$ cat src/rtl/seq_div_if.sv
// rtl/seq_div_if.sv - start/valid handshake and operand/result bundle for seq_div
interface seq_div_if #(
    parameter int WA = 12,
    parameter int WB = 6
);
    logic          start;
    logic [WA-1:0] a;
    logic [WB-1:0] b;
    logic [WA-1:0] q;
    logic [WB-1:0] r;
    logic          busy;
    logic          valid;
    logic          dz;

    modport master (
        output start, a, b,
        input  q, r, busy, valid, dz
    );

    modport slave (
        input  start, a, b,
        output q, r, busy, valid, dz
    );
endinterface

$ cat src/rtl/seq_div.sv
// rtl/seq_div.sv - iterative restoring divider, one quotient bit per clock MSB first; SEQ_DIV_SIGNED_EN selects two's-complement operands
module seq_div #(
    parameter int WA = 12,
    parameter int WB = 6
) (
    input  logic      clk,
    input  logic      rst,
    seq_div_if.slave  bus
);
    localparam int CW = $clog2(WA);

    typedef enum logic [1:0] {
        IDLE = 2'd0,
        RUN  = 2'd1,
        DONE = 2'd2
    } state_t;

    state_t        state;
    state_t        state_nx;

    logic [WA-1:0] dvd;
    logic [WA-1:0] quo;
    logic [WB-1:0] dsr;
    logic [WB-1:0] rem;
    logic [CW-1:0] cnt;
    logic [WA-1:0] q_reg;
    logic [WB-1:0] r_reg;
    logic          dz_reg;

    logic [WB:0]   p;
    logic          ge;
    logic [WB-1:0] diff;
    logic [WB-1:0] rem_nx;
    logic [WA-1:0] quo_nx;
    logic [WA-1:0] q_fin;
    logic [WB-1:0] r_fin;
    logic [WA-1:0] a_mag;
    logic [WB-1:0] b_mag;
    logic          last;
    logic          b_zero;

    assign last   = (cnt == '0);
    assign b_zero = (bus.b == '0);

    // One restoring step: p is the (WB+1)-bit partial remainder. When p >= divisor
    // the true difference is below the divisor, so a WB-bit subtraction is exact.
    assign p      = {rem, dvd[WA-1]};
    assign ge     = (p >= {1'b0, dsr});
    assign diff   = p[WB-1:0] - dsr;
    assign rem_nx = ge ? diff : p[WB-1:0];
    assign quo_nx = {quo[WA-2:0], ge};

`ifdef SEQ_DIV_SIGNED_EN
    logic sa;
    logic sb;

    // Divide magnitudes; the most-negative value maps onto its unsigned magnitude.
    assign a_mag = bus.a[WA-1] ? (WA'(0) - bus.a) : bus.a;
    assign b_mag = bus.b[WB-1] ? (WB'(0) - bus.b) : bus.b;
    // Truncate toward zero: quotient sign from both operands, remainder follows dividend.
    assign q_fin = (sa ^ sb) ? (WA'(0) - quo_nx) : quo_nx;
    assign r_fin = sa ? (WB'(0) - rem_nx) : rem_nx;
`else
    assign a_mag = bus.a;
    assign b_mag = bus.b;
    assign q_fin = quo_nx;
    assign r_fin = rem_nx;
`endif

    // State register.
    always_ff @(posedge clk) begin
        if (rst) begin
            state <= IDLE;
        end else begin
            state <= state_nx;
        end
    end

    // Next-state: start is only looked at outside RUN; zero divisor short-cuts to DONE.
    always_comb begin
        state_nx = state;
        case (state)
            IDLE, DONE: begin
                if (bus.start) begin
                    state_nx = b_zero ? DONE : RUN;
                end
            end
            RUN: begin
                if (last) begin
                    state_nx = DONE;
                end
            end
            default: state_nx = IDLE;
        endcase
    end

    // Datapath: operand capture on accept, one shift/subtract per RUN edge, result load.
    always_ff @(posedge clk) begin
        if (rst) begin
            dvd    <= '0;
            quo    <= '0;
            dsr    <= '0;
            rem    <= '0;
            cnt    <= '0;
            q_reg  <= '0;
            r_reg  <= '0;
            dz_reg <= 1'b0;
`ifdef SEQ_DIV_SIGNED_EN
            sa     <= 1'b0;
            sb     <= 1'b0;
`endif
        end else begin
            case (state)
                IDLE, DONE: begin
                    if (bus.start) begin
                        if (b_zero) begin
                            q_reg  <= '1;
                            r_reg  <= '0;
                            dz_reg <= 1'b1;
                        end else begin
                            dvd <= a_mag;
                            dsr <= b_mag;
                            rem <= '0;
                            quo <= '0;
                            cnt <= CW'(WA - 1);
`ifdef SEQ_DIV_SIGNED_EN
                            sa  <= bus.a[WA-1];
                            sb  <= bus.b[WB-1];
`endif
                        end
                    end
                end
                RUN: begin
                    dvd <= {dvd[WA-2:0], 1'b0};
                    rem <= rem_nx;
                    quo <= quo_nx;
                    cnt <= cnt - 1'b1;
                    if (last) begin
                        q_reg  <= q_fin;
                        r_reg  <= r_fin;
                        dz_reg <= 1'b0;
                    end
                end
                default: ;
            endcase
        end
    end

    assign bus.q     = q_reg;
    assign bus.r     = r_reg;
    assign bus.dz    = dz_reg;
    assign bus.busy  = (state == RUN);
    assign bus.valid = (state == DONE);
endmodule

$ cat src/flat_wrapper.sv
// flat-port wrapper written by rule: the top's interface ports become plain ports
module seq_div_flat 
#(
    parameter int WA = 12,
    parameter int WB = 6
)
  (clk, rst, bus_start, bus_a, bus_b, bus_q, bus_r, bus_busy, bus_valid, bus_dz);
  seq_div_if #(.WA(WA), .WB(WB)) bus_i ();
  input  logic clk;
  input  logic rst;
  input wire logic [$bits(bus_i.start)-1:0] bus_start;
  input wire logic [$bits(bus_i.a)-1:0] bus_a;
  input wire logic [$bits(bus_i.b)-1:0] bus_b;
  output wire logic [$bits(bus_i.q)-1:0] bus_q;
  output wire logic [$bits(bus_i.r)-1:0] bus_r;
  output wire logic [$bits(bus_i.busy)-1:0] bus_busy;
  output wire logic [$bits(bus_i.valid)-1:0] bus_valid;
  output wire logic [$bits(bus_i.dz)-1:0] bus_dz;
  assign bus_i.start = bus_start;
  assign bus_i.a = bus_a;
  assign bus_i.b = bus_b;
  assign bus_q = bus_i.q;
  assign bus_r = bus_i.r;
  assign bus_busy = bus_i.busy;
  assign bus_valid = bus_i.valid;
  assign bus_dz = bus_i.dz;
  seq_div #(.WA(WA), .WB(WB)) u_core (.clk(clk), .rst(rst), .bus(bus_i));
endmodule
$ cat config.mk
export PLATFORM = asap7
export DESIGN_NAME = seq_div_flat
export DESIGN_NICKNAME = d
export VERILOG_FILES = /design/src/rtl/seq_div_if.sv /design/src/rtl/seq_div.sv /design/src/flat_wrapper.sv
export SDC_FILE = /design/constraint.sdc
export NUM_CORES = 1
export LEC_CHECK = 0
export BUFFER_PORTS_ARGS = -buffer_cell BUFx2_ASAP7_75t_R
export CORE_MARGIN = 1.2
export CORE_UTILIZATION = 63
export CORNER = BC
export DETAILED_ROUTE_END_ITERATION = 10
export GPL_ROUTABILITY_DRIVEN = 0
export GPL_TIMING_DRIVEN = 0
export PLACE_DENSITY_LB_ADDON = 0.3
export SLEW_MARGIN = 25
export SYNTH_ARGS = -nofsm -noshare
export SYNTH_HDL_FRONTEND = slang
export SYNTH_SLANG_ARGS = --single-unit
$ cat constraint.sdc
# times in ps, capacitances in fF
create_clock -name clk -period 570 [get_ports clk]
set_input_delay 114 -clock clk [delete_from_list [all_inputs] [get_ports clk]]
set_output_delay 114 -clock clk [all_outputs]
set_load 1 [all_outputs]
==> impl_metrics.ini <==
[place]
portBuffers = 40
pre_cts_slack_ps = 273
dp_hpwl_um = 600

[run_status]
status = complete, no violations

[layout]
nNetsFinal = 405
syn_to_final_growth_pct = 15.2
drive_gt1_share_pct = 43.4
diodes = 0
final_util_pct = 76.5
num-fill-cells = 363

[worst_setup_path]
ff2ff_path_depth = 6
criticalPathCategory = flop to output port
crit_path_max_fanout = 10
crit_path_start_kind = flop
crit_arrival_ps = 234
worst_setup_path_end_kind = output port
required_ps = 456

[timing]
rsz0062_at_grt = false
finalCriticalPeriod_ps = 348
whs_ps = 38.5
slew_headroom_pct = 71.4
min_period_over_period_pct = 61.0
finalHoldViolCount = 0
worst_slack_ps = 222
drv_slew = 0
tns_ps = 0
worstMarginPinSlew_ps = 91.5
setup_violations = 0
fmax_mhz = 2880
skew_ps = 3.98

[die]
dieArea_um2 = 118
fp.dieW_um = 10.9
row_count = 30
die_h_um = 10.9
initial_core_util_pct = 66.4
core_um2 = 68.2
io_pins = 42

[grt]
track_usage_pct = 8.71
grt_max_degree = 11
grt_pass1_wl_um = 1350
grt-ovfl-total = 0
first_global_vias = 2887

[clock_tree]
clkSinkCount = 60
root_buffer = BUFx2
cts_tree = built
clk_path_buf_depth = 2
postCtsSetupBuffers = 0
clk_pin_slew_ps = 24
clk_latency_ps = 46
cts_buffers = 9
cts_resized = 0
cts_hold_buffers = 0
cts_max_level = 3

[synth]
synth-simple-area-share_pct = 16.2
ys_warn_count = 1
ys_types = 33
yosys_register_bits = 60
synth_nets = 354
syn_avg_cell_area_um2 = 0.136
synth_xor_area_share_pct = 2.12
syn_inst = 332
synth_fa_ha_area_share_pct = 1.03
ys_seq_area_share_pct = 38.6
synth_comb_area_leader = compound AO/OA/AOI/OAI gates
netlist_area_um2 = 45.3
synth_compound_area_share_pct = 32.3

[pwr]
p_leak_nw = 31.5
fin_total_pwr_mw = 0.462
p_per_area_nw_per_um2 = 8850
peakVddDrop_mv = 2.59

[routing]
wl_m3_um = 376
wl_per_cell_um = 1.83
drtIter0Drc = 62
drt-m2-wl_um = 314
first_pass_iters = 2
ant_nets = 0
drc = 0
viasPerCell = 7.11
via_count = 3178
wirelength_um = 819
dr_wl_m4_um = 107

[worst_hold_path]
hold_depth = 1
hold_class = flop to flop

[job]
cap_violations = 0
## worst max-delay path, stage by stage (launching register included)
cell and delay, ps:
DFFHQNx1 46, INVx1 19, NAND2x1 34, INVx1 13, BUFx2 27, BUFx3 26, BUFx2 19
## final cells by class
cell class / instances / area, um2 / share of cell area (%)
clock buffers: 15 / 2.23 / 4.27
flip-flops and latches: 60 / 17.5 / 33.5
repair buffers: 40 / 2.92 / 5.59
well taps: 60 / 1.75 / 3.35
multi-input cells: 197 / 23.4 / 44.8
inverters: 50 / 2.27 / 4.36
plain buffers: 25 / 2.16 / 4.13
## cell usage in the layout, fill, tap and decap left out, types with 3 or more instances in the layout
| cell | instances |
|---|---|
| OAI22x1 | 10 |
| OR2x2 | 5 |
| DFFHQNx1 | 60 |
| AND4x1 | 5 |
| AND3x1 | 19 |
| NOR2x1 | 9 |
| AO21x1 | 8 |
| OA21x2 | 14 |
| AOI21x1 | 10 |
| BUFx4f | 5 |
| OA31x2 | 8 |
| AOI211x1 | 13 |
| INVx2 | 3 |
| NAND2x1 | 17 |
| BUFx2 | 65 |
| XNOR2x2 | 6 |
| INVx1 | 46 |
| OA211x2 | 23 |
| AND2x2 | 19 |
| AO221x1 | 11 |
| OR4x1 | 4 |
| BUFx3 | 4 |
## through the flow
step / cell area, um2 / instances
final: 52.2 / 447
after global routing: 52.2 / 447
after CTS: 52.2 / 447
after detailed placement: 50.0 / 432
after global placement: 50.0 / 432
after floorplan: 45.3 / 332
## path summary, 6_finish.rpt
check | startpoint | slack, ps | to
setup / recovery | u_core.state[0] | 222 | bus_busy
hold / removal | u_core.dvd[7] | 39 | u_core.dvd[8]
setup reg to reg | u_core.rem[1] | 355 | u_core.rem[4]
hold reg to reg | u_core.dvd[7] | 39 | u_core.dvd[8]
## logic make-up after synthesis
group,Yosys count
xor gates and xnor gates,6
buffers and inverters,75
DFF,60
and+or+nand+nor,82
adders and majority gates,3
AOI/OAI and AO/OA,106
## cells in the mapped netlist
cell / number / area share [%]
OR3x1: 2 / 0.39
BUFx6f: 2 / 0.64
AND3x1: 19 / 3.7
INVx2: 3 / 0.39
AO221x1: 11 / 3.5
FAx1: 1 / 0.45
AOI211x1: 13 / 5.0
DFFHQNx1: 60 / 39
MAJx2: 2 / 0.58
OAI22x1: 10 / 3.2
OAI21x1: 2 / 0.51
XNOR2x2: 6 / 2.1
AOI21x1: 10 / 2.6
AO32x1: 2 / 0.51
INVx1: 46 / 4.4
INVx4: 1 / 0.19
OR2x2: 5 / 0.97
OA21x2: 14 / 3.2
NOR2x1: 9 / 1.7
AND2x2: 19 / 3.7
BUFx4f: 3 / 0.77
AND4x1: 5 / 1.1
OA211x2: 23 / 5.9
NAND2x1: 17 / 3.3
OR4x1: 4 / 0.90
OA31x2: 8 / 3.9
AO21x1: 8 / 1.5
BUFx3: 4 / 0.77
BUFx2: 16 / 2.6
AO31x2: 2 / 1.0
AO211x2: 2 / 1.0
OR3x2: 2 / 0.45
AO221x2: 1 / 0.35
## routing by layer
metal | share of wire (%) | track usage, %
M7 | 0 | 0
M6 | 0 | 0
M5 | 2.4 | 2.34
M4 | 13 | 3.56
M3 | 46 | 16.1
M2 | 38 | 20.6
## where the power goes
| group | internal [mW] | total (mW) | switching, mW |
|---|---|---|---|
| sequential | 0.179 | 0.189 | 0.0104 |
| combinational | 0.0537 | 0.113 | 0.0595 |
| clock | 0.0992 | 0.160 | 0.0606 |
(Power assumes the default switching activity.)
